Note: the PDK is modified. The flow below ran on IHP SG13G2 with a modified .lib file, in which the cells' delays, pin capacitances and power were randomly rescaled. The results are therefore not those of the original IHP SG13G2. The other PDK files (.lef, .gds, wire RC) are unchanged.

<file path="src/rtl/dec_pkg.sv">
// Shared widths and FIFO state encoding for the 3-to-8 decoder pipeline.
package dec_pkg;

    localparam int CODE_W = 3;
    localparam int OH_W   = 8;

    typedef enum logic [1:0] {
        EMPTY = 2'd0,
        ONE   = 2'd1,
        TWO   = 2'd2
    } fifo_state_t;

endpackage : dec_pkg

</file>
<file path="src/rtl/dec3to8_core.sv">
// Combinational 3-to-8 one-hot decode; an all-zero source decodes to no bit set.
module dec3to8_core
    import dec_pkg::*;
(
    input  logic [CODE_W-1:0] code,
    input  logic              nz,
    output logic [OH_W-1:0]   onehot
);

    always_comb begin
        // NOTE: default first so every path assigns onehot; otherwise a latch is inferred.
        onehot = '0;
        if (nz) begin
            onehot[code] = 1'b1;
        end
    end

endmodule : dec3to8_core

</file>
<file path="src/rtl/dec3to8_pipe.sv">
// Decoder feeding a 2-entry valid/ready FIFO, plus a sticky OR-accumulator of accepted words.
module dec3to8_pipe
    import dec_pkg::*;
(
    input  logic              clk,
    input  logic              rst_n,
    input  logic              in_valid,
    output logic              in_ready,
    input  logic [CODE_W-1:0] in_code,
    input  logic              in_nz,
    output logic              out_valid,
    input  logic              out_ready,
    output logic [OH_W-1:0]   out_onehot,
    input  logic              acc_clr,
    output logic [OH_W-1:0]   acc_mask,
    output logic              acc_full
);

    fifo_state_t     state;
    fifo_state_t     state_nxt;
    logic [OH_W-1:0] dec_word;
    logic [OH_W-1:0] head;
    logic [OH_W-1:0] tail;
    logic            push;
    logic            pop;

    dec3to8_core u_core (
        .code   (in_code),
        .nz     (in_nz),
        .onehot (dec_word)
    );

    assign push = in_valid && in_ready;
    assign pop  = out_valid && out_ready;

    // NOTE: state uses non-blocking assignments so every flop samples pre-edge values.
    always_ff @(posedge clk or negedge rst_n) begin
        if (!rst_n) begin
            state <= EMPTY;
        end else begin
            state <= state_nxt;
        end
    end

    always_comb begin
        state_nxt = state;
        unique case (state)
            EMPTY: if (push) state_nxt = ONE;
            ONE: begin
                if (push && !pop)      state_nxt = TWO;
                else if (!push && pop) state_nxt = EMPTY;
            end
            TWO:     if (pop) state_nxt = ONE;
            default: state_nxt = EMPTY;
        endcase
    end

    // Handshake flags depend only on state, so in_ready never sees out_ready combinationally.
    always_comb begin
        in_ready  = 1'b1;
        out_valid = 1'b0;
        unique case (state)
            EMPTY: begin
                in_ready  = 1'b1;
                out_valid = 1'b0;
            end
            ONE: begin
                in_ready  = 1'b1;
                out_valid = 1'b1;
            end
            TWO: begin
                in_ready  = 1'b0;
                out_valid = 1'b1;
            end
            default: begin
                in_ready  = 1'b0;
                out_valid = 1'b0;
            end
        endcase
    end

    // NOTE: only two words of storage, so both entries are reset to give a defined out_onehot.
    always_ff @(posedge clk or negedge rst_n) begin
        if (!rst_n) begin
            head <= '0;
            tail <= '0;
        end else begin
            unique case (state)
                EMPTY: if (push) head <= dec_word;
                ONE: begin
                    if (push && pop) head <= dec_word;
                    else if (push)   tail <= dec_word;
                end
                TWO:     if (pop) head <= tail;
                default: ;
            endcase
        end
    end

    assign out_onehot = head;

    // A clear coinciding with an accepted word keeps only that word.
    always_ff @(posedge clk or negedge rst_n) begin
        if (!rst_n) begin
            acc_mask <= '0;
        end else if (push) begin
            acc_mask <= acc_clr ? dec_word : (acc_mask | dec_word);
        end else if (acc_clr) begin
            acc_mask <= '0;
        end
    end

    assign acc_full = &acc_mask;

endmodule : dec3to8_pipe

</file>
<file path="config.mk">
export PLATFORM = ihp-sg13g2
export DESIGN_NAME = dec3to8_pipe
export DESIGN_NICKNAME = d
export VERILOG_FILES = /design/src/rtl/dec_pkg.sv /design/src/rtl/dec3to8_core.sv /design/src/rtl/dec3to8_pipe.sv
export SDC_FILE = /design/constraint.sdc
export NUM_CORES = 1
export LEC_CHECK = 0
export BUFFER_PORTS_ARGS = -buffer_cell sg13g2_buf_2
export CAP_MARGIN = 30
export CORE_MARGIN = 20
export CORE_UTILIZATION = 45
export CTS_CLUSTER_DIAMETER = 60
export DETAILED_ROUTE_END_ITERATION = 8
export HOLD_SLACK_MARGIN = 0.08
export LIB_FILES = /design/modified/sg13g2_stdcell_typ_1p20V_25C.lib
export PLACE_DENSITY = 0.71
export SYNTH_ARGS = -nofsm -noshare
export SYNTH_HDL_FRONTEND = slang
export SYNTH_SLANG_ARGS = --single-unit
</file>
<file path="constraint.sdc">
create_clock -name clk -period 3.7 [get_ports clk]
set_input_delay 0.74 -clock clk [delete_from_list [all_inputs] [get_ports clk]]
set_output_delay 0.74 -clock clk [all_outputs]
set_load 0.05 [all_outputs]
</file>
<file path="ihp-sg13g2_excerpts/config.mk">
# Some lines of ihp-sg13g2/config.mk
# The design's config.mk overrides what is set with ?=.
export DONT_USE_CELLS += \
sg13g2_lgcp_1 \
sg13g2_sighold \
sg13g2_slgcp_1 \
sg13g2_dfrbp_2
export IO_PLACER_V ?= Metal2
export IO_PLACER_H ?= Metal3
export CORE_MARGIN ?= 17.5
export PLACE_DENSITY ?= 0.65
export MIN_ROUTING_LAYER    ?= Metal2
export MAX_ROUTING_LAYER    ?= Metal5
</file>
<file path="ihp-sg13g2_excerpts/tech.lef">
# Some lines of ihp-sg13g2/lef/sg13g2_tech.lef
LAYER Metal2
  TYPE ROUTING ;
  DIRECTION VERTICAL ;
  PITCH 0.48 ;
  WIDTH 0.20 ;
END Metal2
LAYER Metal3
  TYPE ROUTING ;
  DIRECTION HORIZONTAL ;
  PITCH 0.42 ;
  WIDTH 0.20 ;
END Metal3
LAYER Metal4
  TYPE ROUTING ;
  DIRECTION VERTICAL ;
  PITCH 0.48 ;
  WIDTH 0.20 ;
END Metal4
LAYER Metal5
  TYPE ROUTING ;
  DIRECTION HORIZONTAL ;
  PITCH 0.42 ;
  WIDTH 0.20 ;
END Metal5
# Some lines of ihp-sg13g2/lef/sg13g2_stdcell.lef
SITE CoreSite
  CLASS CORE ;
  SIZE 0.48 BY 3.78 ;
END CoreSite
</file>
<file path="ihp-sg13g2_excerpts/setRC.tcl">
# Some lines of ihp-sg13g2/setRC.tcl
# kohm/um and pF/um, for estimates until the routed wires are extracted.
set_layer_rc -layer Metal2 -resistance 2.53519E-03 -capacitance 1.69121E-04
set_layer_rc -layer Metal3 -resistance 1.54329E-03 -capacitance 1.82832E-04
set_layer_rc -layer Metal4 -resistance 6.31424E-04 -capacitance 1.66454E-04
set_layer_rc -layer Metal5 -resistance 6.84051E-04 -capacitance 8.57431E-05
set_wire_rc -signal -resistance 2.07259E-03 -capacitance 1.73072E-04
set_wire_rc -clock -resistance 2.48603E-03 -capacitance 1.44812E-04
</file>
<file path="ihp-sg13g2_excerpts/modified/cells.lib">
/* modified .lib: these are not the original PDK's values */
/* An excerpt, not the whole library; the values are the modified ones that the flow read. Cells:
   for some kinds of gate, the type with the most total area after synthesis (run 1). Some cells of
   the worst setup path after synthesis (run 1) are included. Delay tables are given for some arcs
   of that path, cut to the rows and columns near its slews and loads. Further tables are examples,
   with their first few index points only. Other cells, attributes and tables are omitted. */
/* /design/modified/sg13g2_stdcell_typ_1p20V_25C.lib (modified) */
library (sg13g2_stdcell_typ_1p20V_25C) {
  delay_model : table_lookup;
  capacitive_load_unit (1,pf);
  leakage_power_unit : "1pW";
  time_unit : "1ns";
  voltage_unit : "1V";
  nom_voltage : 1.2;
  power_lut_template (POWER_7x7ds1) {
    variable_1 : input_transition_time;
    variable_2 : total_output_net_capacitance;
  }
  lu_table_template (TIMING_DELAY_7x7ds1) {
    variable_1 : input_net_transition;
    variable_2 : total_output_net_capacitance;
  }
  power_lut_template (passive_POWER_7x1ds1) {
    variable_1 : input_transition_time;
  }
  cell (sg13g2_a21o_1) {
    area : 12.7008;
    cell_leakage_power : 72.8162;
    pin (X) {
      direction : "output";
      function : "((A1*A2)+B1)";
      timing () {
        related_pin : "A1";
        timing_sense : positive_unate;
        timing_type : combinational;
        cell_rise (TIMING_DELAY_7x7ds1) {
          index_1 ("0.0186, 0.0966, 0.174");
          index_2 ("0.001, 0.0234, 0.039");
          values ( \
            "0.125191, 0.234763, 0.302983", \
            "0.180797, 0.290561, 0.358749", \
            "0.220204, 0.331709, 0.39995" \
          );
        }
      }
      internal_power () {
        related_pin : "B1";
        rise_power (POWER_7x7ds1) {
          index_1 ("0.0186, 0.0966, 0.174");
          index_2 ("0.001, 0.0234");
          values ( \
            "0.00693956, 0.00740161", \
            "0.00654424, 0.00693638", \
            "0.0065521, 0.00681326" \
          );
        }
      }
    }
    pin (A1) {
      direction : "input";
      capacitance : 0.00298934;
    }
    pin (A2) {
      direction : "input";
      capacitance : 0.00308807;
    }
    pin (B1) {
      direction : "input";
      capacitance : 0.00289479;
    }
  }
  cell (sg13g2_buf_8) {
    area : 23.5872;
    cell_leakage_power : 450.249;
    pin (X) {
      direction : "output";
      function : "A";
      timing () {
        related_pin : "A";
        timing_sense : positive_unate;
        timing_type : combinational;
        cell_rise (TIMING_DELAY_7x7ds1) {
          index_1 ("0.0186, 0.0966");
          index_2 ("0.001, 0.1872");
          values ( \
            "0.0826882, 0.190492", \
            "0.138644, 0.248189" \
          );
        }
      }
    }
    pin (A) {
      direction : "input";
      capacitance : 0.00685262;
    }
  }
  cell (sg13g2_dfrbpq_1) {
    area : 48.9888;
    cell_leakage_power : 229.732;
    pin (Q) {
      direction : "output";
      function : "IQ";
      timing () {
        related_pin : "CLK";
        timing_sense : non_unate;
        timing_type : rising_edge;
        cell_rise (TIMING_DELAY_7x7ds1) {
          index_1 ("0.0186, 0.0966, 0.174");
          index_2 ("0.0234, 0.039, 0.0648");
          values ( \
            "0.283592, 0.339036, 0.43103", \
            "0.332419, 0.388012, 0.479547", \
            "0.36512, 0.420699, 0.51222" \
          );
        }
      }
    }
    pin (CLK) {
      direction : "input";
      capacitance : 0.00307434;
      internal_power () {
        rise_power (passive_POWER_7x1ds1) {
          index_1 ("0.0186, 0.0966, 0.174");
          values ( \
            "0.0141399, 0.0136454, 0.0136792" \
          );
        }
      }
    }
    pin (D) {
      direction : "input";
      capacitance : 0.00157578;
    }
    pin (RESET_B) {
      direction : "input";
      capacitance : 0.00564619;
    }
    ff (IQ,IQN) {
      clear : "RESET_B'";
      clocked_on : "CLK";
      next_state : "D";
    }
  }
  cell (sg13g2_inv_1) {
    area : 5.4432;
    cell_leakage_power : 38.432;
    pin (Y) {
      direction : "output";
      function : "!(A)";
      timing () {
        related_pin : "A";
        timing_sense : negative_unate;
        timing_type : combinational;
        cell_rise (TIMING_DELAY_7x7ds1) {
          index_1 ("0.0186, 0.0966, 0.174");
          index_2 ("0.001, 0.0234, 0.039");
          values ( \
            "0.0232381, 0.0959335, 0.144795", \
            "0.0450117, 0.143938, 0.194746", \
            "0.055889, 0.181964, 0.238698" \
          );
        }
      }
    }
    pin (A) {
      direction : "input";
      capacitance : 0.0025807;
    }
  }
  cell (sg13g2_mux2_1) {
    area : 18.144;
    cell_leakage_power : 204.461;
    pin (X) {
      direction : "output";
      function : "(!S*A0)+(S*A1)";
      timing () {
        related_pin : "A0";
        timing_sense : positive_unate;
        timing_type : combinational;
        cell_rise (TIMING_DELAY_7x7ds1) {
          index_1 ("0.0186, 0.0966");
          index_2 ("0.001, 0.0234");
          values ( \
            "0.119754, 0.2268", \
            "0.173586, 0.281136" \
          );
        }
      }
      internal_power () {
        related_pin : "S";
        rise_power (POWER_7x7ds1) {
          index_1 ("0.0186, 0.0966");
          index_2 ("0.001, 0.0234");
          values ( \
            "0.0139782, 0.0145643", \
            "0.0138376, 0.014394" \
          );
        }
      }
    }
    pin (A0) {
      direction : "input";
      capacitance : 0.00241908;
    }
    pin (A1) {
      direction : "input";
      capacitance : 0.00250961;
    }
    pin (S) {
      direction : "input";
      capacitance : 0.00439377;
    }
  }
  cell (sg13g2_nand2b_1) {
    area : 9.072;
    cell_leakage_power : 92.605;
    pin (Y) {
      direction : "output";
      function : "!(!A_N*B)";
    }
    pin (A_N) {
      direction : "input";
      capacitance : 0.00213007;
    }
    pin (B) {
      direction : "input";
      capacitance : 0.0028741;
    }
  }
  cell (sg13g2_nand4_1) {
    area : 10.8864;
    pin (Y) {
      direction : "output";
      function : "!(A*B*C*D)";
      timing () {
        related_pin : "D";
        timing_sense : negative_unate;
        timing_type : combinational;
        cell_fall (TIMING_DELAY_7x7ds1) {
          index_1 ("0.174, 0.3294");
          index_2 ("0.001, 0.0234");
          values ( \
            "0.16951, 0.420004", \
            "0.204337, 0.47438" \
          );
        }
      }
    }
    pin (A) {
      direction : "input";
      capacitance : 0.00272748;
    }
    pin (B) {
      direction : "input";
      capacitance : 0.00285982;
    }
    pin (C) {
      direction : "input";
      capacitance : 0.00287762;
    }
    pin (D) {
      direction : "input";
      capacitance : 0.00284937;
    }
  }
  cell (sg13g2_nor2_1) {
    area : 7.2576;
    pin (Y) {
      direction : "output";
      function : "!(A+B)";
      timing () {
        related_pin : "B";
        timing_sense : negative_unate;
        timing_type : combinational;
        cell_rise (TIMING_DELAY_7x7ds1) {
          index_1 ("0.0186, 0.0966, 0.174, 0.3294");
          index_2 ("0.039, 0.0648, 0.108");
          values ( \
            "0.361168, 0.568656, 0.916213", \
            "0.410733, 0.619021, 0.967163", \
            "0.459101, 0.667289, 1.01534", \
            "0.554126, 0.768936, 1.11782" \
          );
        }
      }
    }
    pin (A) {
      direction : "input";
      capacitance : 0.00328393;
    }
    pin (B) {
      direction : "input";
      capacitance : 0.00315258;
    }
  }
  cell (sg13g2_nor2b_1) {
    area : 9.072;
    cell_leakage_power : 69.0367;
    pin (Y) {
      direction : "output";
      function : "!(A+!B_N)";
    }
    pin (A) {
      direction : "input";
      capacitance : 0.00315736;
    }
    pin (B_N) {
      direction : "input";
      capacitance : 0.0024472;
    }
  }
  cell (sg13g2_o21ai_1) {
    area : 9.072;
    cell_leakage_power : 55.7216;
    pin (Y) {
      direction : "output";
      function : "!((A1+A2)*B1)";
      timing () {
        related_pin : "A1";
        timing_sense : negative_unate;
        timing_type : combinational;
        cell_rise (TIMING_DELAY_7x7ds1) {
          index_1 ("0.0186, 0.0966, 0.174");
          index_2 ("0.001, 0.0234, 0.039");
          values ( \
            "0.0989254, 0.330968, 0.489856", \
            "0.141115, 0.378927, 0.538235", \
            "0.168548, 0.419972, 0.579863" \
          );
        }
      }
    }
    pin (A1) {
      direction : "input";
      capacitance : 0.0030344;
    }
    pin (A2) {
      direction : "input";
      capacitance : 0.00300654;
    }
    pin (B1) {
      direction : "input";
      capacitance : 0.00288867;
    }
  }
  cell (sg13g2_xor2_1) {
    area : 14.5152;
    cell_leakage_power : 79.4713;
    pin (X) {
      direction : "output";
      function : "(A^B)";
      timing () {
        related_pin : "A";
        timing_sense : non_unate;
        timing_type : combinational;
        cell_rise (TIMING_DELAY_7x7ds1) {
          index_1 ("0.0186, 0.0966");
          index_2 ("0.001, 0.0234");
          values ( \
            "0.0687097, 0.22308", \
            "0.102187, 0.261807" \
          );
        }
      }
    }
    pin (A) {
      direction : "input";
      capacitance : 0.00608999;
    }
    pin (B) {
      direction : "input";
      capacitance : 0.00544375;
    }
  }
}
</file>
(results with the modified .lib)
======== After elaboration in Yosys (flattened, before gate mapping) ========
Index checks and enable logic that the tools add are counted.
W data, S select, Z words.
operators by class
  magnitude comparators ................... 2
  equal/unequal tests ..................... 6
  mux-type cells .......................... 17
  bitwise operators ....................... 2
  reduce and logical (&&, ||, !) cells .... 17
operators by type and width
  operator              count
  $mux W8               7
  $pmux W8 S3           1
  $mux W2               4
  $or A8 B8 Y8          1
  $reduce_and A8 Y1     1
  $logic_and A1 B1 Y1   6
  $ne A2 B2 Y1 const B  3
  $pmux W2 S3           1
  $reduce_and A3 Y1     2
  $lt A3 B4 Y1 const B  1
  $reduce_and A4 Y1     1
  $reduce_or A2 Y1      2
  $demux W1 S3          1
  $ge A3 B1 Y1 const B  1
  $mux W1               3
  $ne A3 B3 Y1 const B  1
  $reduce_bool A3 Y1    1
  $eq A2 B1 Y1 const B  1
  $eq A2 B2 Y1 const B  1
  $logic_not A1 Y1      2
  $logic_not A2 Y1      1
  $reduce_bool A2 Y1    1
  $not A1 Y1            1
word-level totals
  register bits ........................... 26
  output and inout bits ................... 19
  word-level logic and storage cells ...... 48

======== Depth between registers and ports, before layout ========
Gate-level depths: netlist (run 1).
  depth in word-level cells ............... 9
  mapped depth ............................ 4

======== Modules after synthesis ========
From an unflattened synthesis (run 1), not the netlist that was laid out.
unflattened totals
  cells, all modules ...................... 99
  area total of the unflattened synthesis .. 2,186.0 sq um
by module, submodules not included
  module        instances  cells each  area each (sq um)  sequential area each (sq um)
  dec3to8_pipe  1          86          2,066.3            1,273.7
  dec3to8_core  1          13          119.8              0.0

======== Worst setup path before layout (run 1) ========
Ideal clock, no wire load.
  path type ............................... register -> output
  start ................................... register acc_mask[3]
  end ..................................... output acc_full
  data arrival time ....................... 1.143 ns
  setup slack ............................. 1.817 ns
  stages on the path, launching flop included .. 3
  path buffers ............................ 0
  cells stage by stage .................... dfrbpq_1 > nand4_1 > nor2_1
on the way
  word-level cells in the longest chain between the ends .. 1
RTL lines
  what                    line                 source
  from (decl)             dec3to8_pipe.sv:15   output logic [OH_W-1:0] acc_mask,
  from (signal assigned)  dec3to8_pipe.sv:107  acc_mask <= acc_clr ? dec_word : (acc_mask | dec_word);
  $reduce_and A8 Y1       dec3to8_pipe.sv:113  assign acc_full = &acc_mask;
  to (decl)               dec3to8_pipe.sv:16   output logic acc_full
Every way passes these cells.

======== Worst setup path in the final report (run 1) ========
  start ................................... register acc_mask[4]
  end ..................................... output acc_full
Same word-level chain as after synthesis.

======== Cells and area after synthesis (run 1), for the excerpt's cell types ========
instances and area
  cell             count  total area (sq um)
  dfrbpq_1         26     1,273.7
  mux2_1           24     435.5
  a21o_1           9      114.3
  nor2b_1          8      72.6
  nor2_1           7      50.8
  nand2b_1         5      45.4
  buf_8            1      23.6
  nand4_1          2      21.8
  xor2_1           1      14.5
  o21ai_1          1      9.1
  inv_1            1      5.4
  other types (9)  15     147.0
  total            100    2,213.6

======== Cell delays on the worst setup path before layout (run 1) ========
Ideal clock, no wire load.
start of the path
  path type ............................... register -> output
  clock arrival at the launching flip-flop .. 0.0000 ns
arc by arc
  cell      timing arc  edges         input transition (ns)  fanout  load capacitance (pF)  cell delay (ns)  output arrival (ns)
  dfrbpq_1  CLK -> Q    rise -> rise  0.0000                 3       0.0554                 0.3861           0.3861
  nand4_1   D -> Y      rise -> fall  0.2964                 1       0.0031                 0.2215           0.6076
  nor2_1    B -> Y      fall -> rise  0.1538                 1       0.0500                 0.5353           1.1429
at the end point
  data arrival time ....................... 1.1429 ns
  data required time ...................... 2.9600 ns
  setup slack ............................. 1.8171 ns

(results with the modified .lib)
==> flow_metrics.env, run 1 <==
export IMPL_status="finished clean"
export IMPL_synth_top_cell_by_area="dfrbpq_1"
export IMPL_fp_dieArea_um2=12130
export IMPL_rsz0062_at_grt="no"
export IMPL_clock_latency_ns=0.30
export IMPL_yosys_most_used_dff="dfrbpq_1"
export IMPL_max_freq_mhz=533.7
export IMPL_fin_area_um2=2556
export IMPL_ir_drop_uv=2483
export IMPL_drive_gt1_frac=0.2868
export IMPL_cts_hold_buf=0
export IMPL_dp_hpwl_um=2889
export IMPL_relSlewSlack=0.8578
export IMPL_finClkSkew_ns=0.01058
export IMPL_synth_comb_area_leader="multiplexers"
export IMPL_htree_levels=2
export IMPL_syn_avg_cell_area_um2=22.14
export IMPL_synthCells=100
export IMPL_worst_slew_pin_transition_ns=0.3566
export IMPL_ys_types=20
export IMPL_dp_cells=129
export IMPL_grt_pass1_vias=934
export IMPL_grt_overflow=0
export IMPL_coreArea_um2=4473
export IMPL_worst_path_largest_cell_delay_ns=0.29
export IMPL_diodes=0
export IMPL_cts_tree="done"
export IMPL_drc=0
export IMPL_synth_most_common_cell="dfrbpq_1"
export IMPL_drv_fanout=0
export IMPL_path_max_fanout=3
export IMPL_synth_xor_area_frac=0.006557
export IMPL_crit_chain="nand4_1 -> nor2_1 -> buf_2"
export IMPL_synthMuxAreaShare=0.1967
export IMPL_p_leak_nw=91.79
export IMPL_synth_area_leaders="dfrbpq_1, mux2_1, a21o_1, nor2b_1, nor2_1"
export IMPL_yosysWarnings=1
export IMPL_numCtsBuffers=5
export IMPL_setup_violations=0
export IMPL_fin_crit_ns=1.874
export IMPL_tapCellCount=0
export IMPL_synth_area_um2=2214
export IMPL_hold_violations=0
export IMPL_synth_compound_area_frac=0.07295
export IMPL_clockBufferDepth=2
export IMPL_synthToLayoutAreaGrowth_pct=15.49
export IMPL_crit_arrival_ns=1.13
export IMPL_io_buffers=27
export IMPL_place_congestion=0.5396
export IMPL_cts_resized_gates=0
export IMPL_drt_initial_drc_count=32
export IMPL_ant_nets=0
export IMPL_slew_viol_final=0
export IMPL_dr_total_vias=814
export IMPL_yosys_area_share_simple=0.1279
export IMPL_start_kind="flop"
export IMPL_grt_util_all_layers=0.04469
export IMPL_synth_nets=109
export IMPL_path_clk_slew_ns=0.08
export IMPL_die_h_um=110.1
export IMPL_grt_pass1_wl_um=5839
export IMPL_timing_hold_ws_ns=0.4510
export IMPL_final_cell_count_no_fill=136
export IMPL_synth_common_cells="dfrbpq_1, mux2_1, a21o_1"
export IMPL_fp_dieW_um=110.1
export IMPL_ys_ff_latch=26
export IMPL_cts_sinks=26
export IMPL_place_area_um2=2455
export IMPL_synth_top_area_share=0.5754
export IMPL_postCtsSetupBuffers=0
export IMPL_layout_nets=145
export IMPL_endpoint_kind="output port"
export IMPL_placementRows=17
export IMPL_maxCapViolCount=0
export IMPL_drt_pass1_iter_count=4
export IMPL_powerDensity_nw_per_um2=313.4
export IMPL_ios=28
export IMPL_path_class="reg2out"
export IMPL_crit_slowest_cell="dfrbpq_1"
export IMPL_initial_core_util=0.4949
export IMPL_seq_area_frac_synth=0.5754
export IMPL_cts_root_buf="buf_4"
export IMPL_avgViaCountPerCell=5.985
export IMPL_hold_path_class="reg2reg"
export IMPL_wl_per_cell_um=26.49
export IMPL_wl_um=3602
export IMPL_grt_max_degree=9
export IMPL_required_ns=2.96
export IMPL_antenna_found_initial=0
export IMPL_fin_setup_tns_ns=0
export IMPL_fin_crit_sh=0.5064
export IMPL_finalPower_mw=0.8012
export IMPL_nFillCells=251
[logic make-up (layout without fill, tap and decap cells)]
| logic type | Yosys count | after routing |
|---|---|---|
| AOI/OAI and AO/OA | 13 | 13 |
| xor gates and xnor gates | 1 | 1 |
| buffers and inverters | 4 | 40 |
| DFF | 26 | 26 |
| muxes | 24 | 24 |
| and+or+nand+nor | 32 | 32 |
[final timing paths]
path | startpoint | endpoint | slack (ns) | depth (start not counted)
setup / recovery | acc_mask[4] | acc_full | 1.83 | 3
hold / removal | out_onehot[4] | out_onehot[4] | 0.45 | 1
setup reg to reg | state[0] | out_onehot[5] | 2.20 | 4
hold reg to reg | out_onehot[4] | out_onehot[4] | 0.45 | 1
max in group asynchronous | rst_n | state[1] | 2.49 | 2
min in group asynchronous | rst_n | tail[5] | 0.72 | 1
[power breakdown]
| group | total [mW] | internal (mW) | switching, mW |
|---|---|---|---|
| combinational | 0.110 | 0.0579 | 0.0522 |
| sequential | 0.529 | 0.520 | 0.00926 |
| clock | 0.162 | 0.0988 | 0.0629 |
| total | 0.801 | 0.677 | 0.124 |
[worst max-delay path, delay by kind of cell, from the launching register on]
family	cells	cell delay (ns)
and+or+nand+nor	2	0.29
buffers and inverters	1	0.25
DFF	1	0.29
[routing by layer]
| layer | GRT usage | up-vias | routed length (µm) |
|---|---|---|---|
| Metal5 | 0 | - | 0 |
| Metal4 | 0 | 0 | 26 |
| Metal2 | 0.1068 | 366 | 1845 |
| Metal3 | 0.07563 | 8 | 1730 |
| Metal1 | - | 440 | - |
[area by class of cell]
type	instances	area [µm²]	area share
Timing Repair Buffer	32	281.2	0.1100
Inverter	1	5.443	0.002129
Sequential cell	26	1274	0.4982
Multi-Input combinational cell	70	894.5	0.3499
Clock buffer	7	101.6	0.03974
[per-stage QoR]
step	setup WS, ns	utilization
after floorplan	1.817	-
after global routing	1.685	0.5716
after CTS	1.817	0.5716
after detailed placement	1.748	0.5489
after global placement	1.796	0.5489
final	1.826	0.5716
[state kept, by name (all words and copies together), names as in the netlist]
signal and cells:
out_onehot 8, tail 8, acc_mask 8, state 2
[cells in the final DEF (no fill, tap or decap), drive strengths merged]
cell type / netlist / layout
dfrbpq: 26 / 26
a21oi: 3 / 3
nand2b: 6 / 6
buf: 3 / 39
nand2: 5 / 5
nor2: 8 / 8
mux2: 24 / 24
xor2: 1 / 1
nor2b: 9 / 9
inv: 1 / 1
a21o: 9 / 9
nand4: 2 / 2
o21ai: 1 / 1
nor3: 2 / 2
Power figures use the tool's default switching activity.
==> run 2, diff against run 1 <==
- ABC_AREA: not set -> 1
- PLACE_DENSITY: 0.71 -> 0.7
- clock period: 3.7 -> 1.9 ns (I/O delays scaled with it)
(results with the modified .lib)
==> flow_metrics.env, run 2 <==
export IMPL_drt_pass1_iter_count=4
export IMPL_max_freq_mhz=665.0
export IMPL_path_max_fanout=3
export IMPL_synth_top_cell_by_area="dfrbpq_1"
export IMPL_cp_top_family="simple AND/OR/NAND/NOR gates"
export IMPL_powerDensity_nw_per_um2=763.6
export IMPL_pwr_share_seq=0.595
export IMPL_setup_violations=0
export IMPL_postCtsSetupBuffers=0
export IMPL_coreArea_um2=4899
export IMPL_yosysWarnings=1
export IMPL_initial_core_util=0.4789
export IMPL_tapCellCount=0
export IMPL_hold_path_class="in2reg"
export IMPL_wl_um=4169
export IMPL_worst_path_largest_cell_delay_ns=0.28
export IMPL_status="finished clean"
export IMPL_required_ns=1.52
export IMPL_htree_levels=2
export IMPL_endpoint_kind="output port"
export IMPL_swShare=0.2449
export IMPL_ys_types=16
export IMPL_fin_area_um2=2742
export IMPL_grt_pass1_wl_um=6739
export IMPL_synthToLayoutAreaGrowth_pct=16.86
export IMPL_synthCells=164
export IMPL_multi_input_area_um2=894.5
export IMPL_cts_resized_gates=0
export IMPL_path_class="reg2out"
export IMPL_layout_common_cells="nand2_1, buf_2, dfrbpq_1"
export IMPL_die_h_um=112.2
export IMPL_ys_ff_latch=26
export IMPL_fp_dieArea_um2=12590
export IMPL_placementRows=18
export IMPL_cts_tree="done"
export IMPL_grt_pass1_vias=1142
export IMPL_diodes=0
export IMPL_p_int_mw=1.581
export IMPL_nFillCells=279
export IMPL_drive_gt1_frac=0.2029
export IMPL_cts_hold_buf=0
export IMPL_dr_total_vias=1105
export IMPL_io_buffers=27
export IMPL_p_clk_frac=0.149
export IMPL_avgViaCountPerCell=5.338
export IMPL_ios=28
export IMPL_worst_slew_pin_transition_ns=0.3450
export IMPL_place_area_um2=2640
export IMPL_crit_arrival_ns=1.12
export IMPL_layout_nets=216
export IMPL_dp_hpwl_um=3396
export IMPL_cts_root_buf="buf_4"
export IMPL_clock_latency_ns=0.30
export IMPL_synth_nets=173
export IMPL_ir_drop_uv=13600
export IMPL_rsz0062_at_grt="no"
export IMPL_relSlewSlack=0.8624
export IMPL_grtUsagemetal4=0
export IMPL_yosys_most_used_dff="dfrbpq_1"
export IMPL_synth_common_cells="nand2_1, dfrbpq_1, inv_1"
export IMPL_finClkSkew_ns=0.006765
export IMPL_final_cell_count_no_fill=207
export IMPL_p_leak_nw=101.4
export IMPL_seq_area_frac_synth=0.5429
export IMPL_fin_crit_sh=0.7914
export IMPL_place_congestion=0.4724
export IMPL_grt_overflow=0
export IMPL_wl_per_cell_um=20.14
export IMPL_metal3_usage=0.07937
export IMPL_fin_crit_ns=1.504
export IMPL_layout_commonest_cell="nand2_1"
export IMPL_grt_max_degree=9
export IMPL_path_clk_slew_ns=0.07
export IMPL_use_metal2=0.1272
export IMPL_ant_nets=0
export IMPL_crit_chain="nand4_1 -> nor2_1 -> buf_2"
export IMPL_drt_initial_drc_count=77
export IMPL_hold_violations=0
export IMPL_area_sequential_um2=1274
export IMPL_grt_util_all_layers=0.05010
export IMPL_slew_viol_final=0
export IMPL_comb_power_share=0.256
export IMPL_numCtsBuffers=5
export IMPL_timing_critical_path_buf_inv=1
export IMPL_synth_area_um2=2346
export IMPL_clockBufferDepth=2
export IMPL_syn_avg_cell_area_um2=14.30
export IMPL_busiest_layer="Metal2"
export IMPL_drv_fanout=0
export IMPL_synth_top_area_share=0.5429
export IMPL_crit_slowest_cell="dfrbpq_1"
export IMPL_synth_most_common_cell="nand2_1"
export IMPL_dp_cells=200
export IMPL_drc=0
export IMPL_p_sw_mw=0.5127
export IMPL_start_kind="flop"
export IMPL_synth_area_leaders="dfrbpq_1, nand2_1, o21ai_1, inv_1, nor2_1"
export IMPL_fp_dieW_um=112.2
export IMPL_antenna_found_initial=0
export IMPL_cts_sinks=26
export IMPL_finish_utilization=0.5596
export IMPL_fin_setup_tns_ns=0
export IMPL_maxCapViolCount=0
## run 2: changes by cell type after synthesis, sizes merged, moves of 9 or more
cell   before  now
inv         1   27
mux2       24    0
o21ai       1   18
a21o        9    0
nand2       5   66
nor2b       9    0
## run 2: cell families after synthesis
kind of cell,count (synthesis),synth area share
buffers and inverters,28,0.07579
DFF,26,0.5429
xor gates and xnor gates,1,0.006187
and+or+nand+nor,91,0.3055
AOI/OAI and AO/OA,18,0.06961
## run 2: through the flow
stage | hold WS, ns | worst slack [ns] | total power, mW
floorplan | 0.3670 | 0.3746 | 1.632
global placement | 0.3830 | 0.4908 | 1.802
detailed placement | 0.3834 | 0.4614 | 1.813
CTS | 0.3159 | 0.3650 | 2.112
global route | 0.3196 | 0.2364 | 2.180
finish | 0.3310 | 0.3963 | 2.093
## run 2: power groups by stage
stage                     Clock, mW  Combinational, mW  Sequential [mW]
after floorplan                   0              0.254             1.38
after global placement            0              0.540             1.26
after detailed placement          0              0.543             1.27
after CTS                     0.319              0.547             1.25
after global routing          0.339              0.585             1.26
final                         0.312              0.536             1.25
## run 2: layer usage
| layer | share of wire | wire length (µm) | vias up |
|---|---|---|---|
| Metal1 | - | - | 607 |
| Metal2 | 0.55 | 2273 | 484 |
| Metal3 | 0.44 | 1836 | 14 |
| Metal4 | 0.014 | 59 | 0 |
| Metal5 | 0 | 0 | - |
## run 2: cell type report
cell class,instances,area share
sequential,26,0.4646
multi-input combinational,110,0.3263
timing repair buffer,37,0.1158
inverter,27,0.05625
clock buffer,7,0.03706
## run 2: worst paths after layout
| check | cells past startpoint | end | startpoint | slack [ns] |
|---|---|---|---|---|
| min reg2reg | 2 | out_onehot[4] | out_onehot[4] | 0.41 |
| min in group asynchronous | 1 | out_onehot[7] | rst_n | 0.40 |
| max reg2reg | 6 | tail[3] | state[1] | 0.62 |
| max | 3 | acc_full | acc_mask[1] | 0.40 |
| max in group asynchronous | 2 | acc_mask[3] | rst_n | 1.01 |
| min | 2 | acc_mask[1] | acc_clr | 0.33 |
## run 2: worst reg2reg max path, stage by stage, from the launching register on
cell and delay, ns:
dfrbpq_1 0.33, inv_4 0.05, nand2_2 0.09, nor3_2 0.12, buf_1 0.29, nand2_1 0.13, o21ai_1 0.10
==> run 3, diff against run 2 <==
- PLACE_DENSITY: 0.7 -> 0.73
- clock period: 1.9 -> 1.3 ns (I/O delays scaled with it)
(results with the modified .lib)
==> flow_metrics.env, run 3 (synthesis results as in run 2) <==
export IMPL_finish_utilization=0.6333
export IMPL_ios=28
export IMPL_clock_latency_ns=0.30
export IMPL_maxCapViolCount=0
export IMPL_fp_dieArea_um2=12590
export IMPL_finClkSkew_ns=0.003280
export IMPL_path_max_fanout=2
export IMPL_wl_per_cell_um=21.08
export IMPL_cts_sinks=26
export IMPL_drc=0
export IMPL_ir_drop_uv=8229
export IMPL_clockBufferDepth=2
export IMPL_start_kind="flop"
export IMPL_synthToLayoutAreaGrowth_pct=32.25
export IMPL_powerDensity_nw_per_um2=1115
export IMPL_nFillCells=277
export IMPL_grt_pass1_vias=1191
export IMPL_place_area_um2=2654
export IMPL_cp_startpoint="acc_mask[7]"
export IMPL_fin_area_um2=3103
export IMPL_fp_dieW_um=112.2
export IMPL_path_class="reg2out"
export IMPL_max_freq_mhz=724.4
export IMPL_grt_max_degree=9
export IMPL_path_clk_slew_ns=0.07
export IMPL_ant_nets=0
export IMPL_io_buffers=27
export IMPL_grt_pass1_wl_um=7207
export IMPL_htree_levels=2
export IMPL_dp_hpwl_um=3477
export IMPL_cts_root_buf="buf_4"
export IMPL_required_ns=1.04
export IMPL_coreArea_um2=4899
export IMPL_avgViaCountPerCell=5.426
export IMPL_slew_viol_final=0
export IMPL_crit_arrival_ns=1.12
export IMPL_numCtsBuffers=5
export IMPL_place_congestion=0.5046
export IMPL_rsz0062_at_grt="yes"
export IMPL_cts_tree="done"
export IMPL_drv_fanout=0
export IMPL_p_leak_nw=87.86
export IMPL_failed_checks="negative setup slack"
export IMPL_endpoint_kind="output port"
export IMPL_r2r_start="state[1]"
export IMPL_fin_crit_sh=1.062
export IMPL_wl_um=4701
export IMPL_layout_common_cells="nand2_1, buf_2, inv_1, nand2_2, dfrbpq_1"
export IMPL_status="finished, violations left"
export IMPL_endpoint="acc_full"
export IMPL_drive_gt1_frac=0.3587
export IMPL_worst_slew_pin_transition_ns=0.2663
export IMPL_layout_commonest_cell="nand2_1"
export IMPL_dr_total_vias=1210
export IMPL_relSlewSlack=0.8938
export IMPL_fin_crit_ns=1.381
export IMPL_drt_initial_drc_count=86
export IMPL_drt_pass1_iter_count=4
export IMPL_grt_util_all_layers=0.05260
export IMPL_initial_core_util=0.4789
export IMPL_placementRows=18
export IMPL_die_h_um=112.2
export IMPL_reg2reg_to="out_onehot[0]"
export IMPL_setup_violations=9
export IMPL_tapCellCount=0
export IMPL_timing_hold_ws_ns=0.2125
export IMPL_min_delay_path_depth=2
export IMPL_diodes=0
export IMPL_layout_nets=232
export IMPL_cts_hold_buf=0
export IMPL_grt_overflow=0
export IMPL_ff2ff_path_depth=6
export IMPL_fin_ws_ns=-0.08051
export IMPL_hold_violations=0
export IMPL_hold_path_class="in2reg"
export IMPL_rrSetupSlack_ns=-0.03
export IMPL_antenna_found_initial=0
==> run 3: cell types whose count changed in the layout (fill, tap and decap cells not counted), sizes merged <==
| cell | previous run | this run |
|---|---|---|
| buf | 44 | 60 |
==> run 3: worst min-delay path by stage <==
stage                  startpoint       endpoint  slack, ns
global route              acc_clr    acc_mask[4]       0.19
floorplan                 tail[6]        tail[6]       0.37
global placement    out_onehot[1]  out_onehot[1]       0.38
finish                    acc_clr    acc_mask[4]       0.21
detailed placement  out_onehot[4]  out_onehot[4]       0.38
CTS                       acc_clr    acc_mask[4]       0.19
==> run 3: report_power, final <==
part / total, mW / internal (mW) / switching [mW]
Combinational: 1.16 / 0.587 / 0.572
Sequential: 1.84 / 1.75 / 0.0927
Clock: 0.457 / 0.281 / 0.175
==> run 3: metal layers <==
metal	wire length, µm	up-vias	GRT usage
Metal4	105	2	0
Metal3	1860	25	0.07532
Metal2	2724	544	0.1443
Metal5	10	-	0
Metal1	-	639	-
==> run 3: area by class of cell <==
type	instances	area [µm²]	area share
Timing Repair Buffer	53	584.2	0.1883
Sequential cell	26	1285	0.4140
Clock buffer	7	101.6	0.03275
Multi-Input combinational cell	110	963.4	0.3105
Inverter	27	168.7	0.05439
==> run 3: timing repair <==
| action | CTS | global route |
|---|---|---|
| resized for setup | 9 | 38 |
| endpoints found under the setup margin | 3 | 17 |
| pin swaps | 3 | 8 |
| setup buffers | 6 | 11 |
| hold endpoints to repair | 0 | 0 |
==> run 3: metrics by stage <==
| step | instances | setup WS, ns | power, mW | TNS (ns) |
|---|---|---|---|---|
| 5_1_grt | 223 | -0.1666 | 3.577 | -0.8483 |
| 3_3_place_gp | 199 | 0.06039 | 2.646 | 0 |
| 6_report | 223 | -0.08051 | 3.459 | -0.2311 |
| 4_1_cts | 212 | -0.07597 | 3.147 | -0.07597 |
| 3_5_place_dp | 199 | -0.05249 | 2.668 | -0.06732 |
| 2_1_floorplan | 164 | 0.02121 | 2.398 | 0 |
==> run 3: critical path, cell delays in order (launching register included) <==
cell and delay (ns):
dfrbpq_1 0.27, nand4_1 0.23, nor2_2 0.16, buf_8 0.17
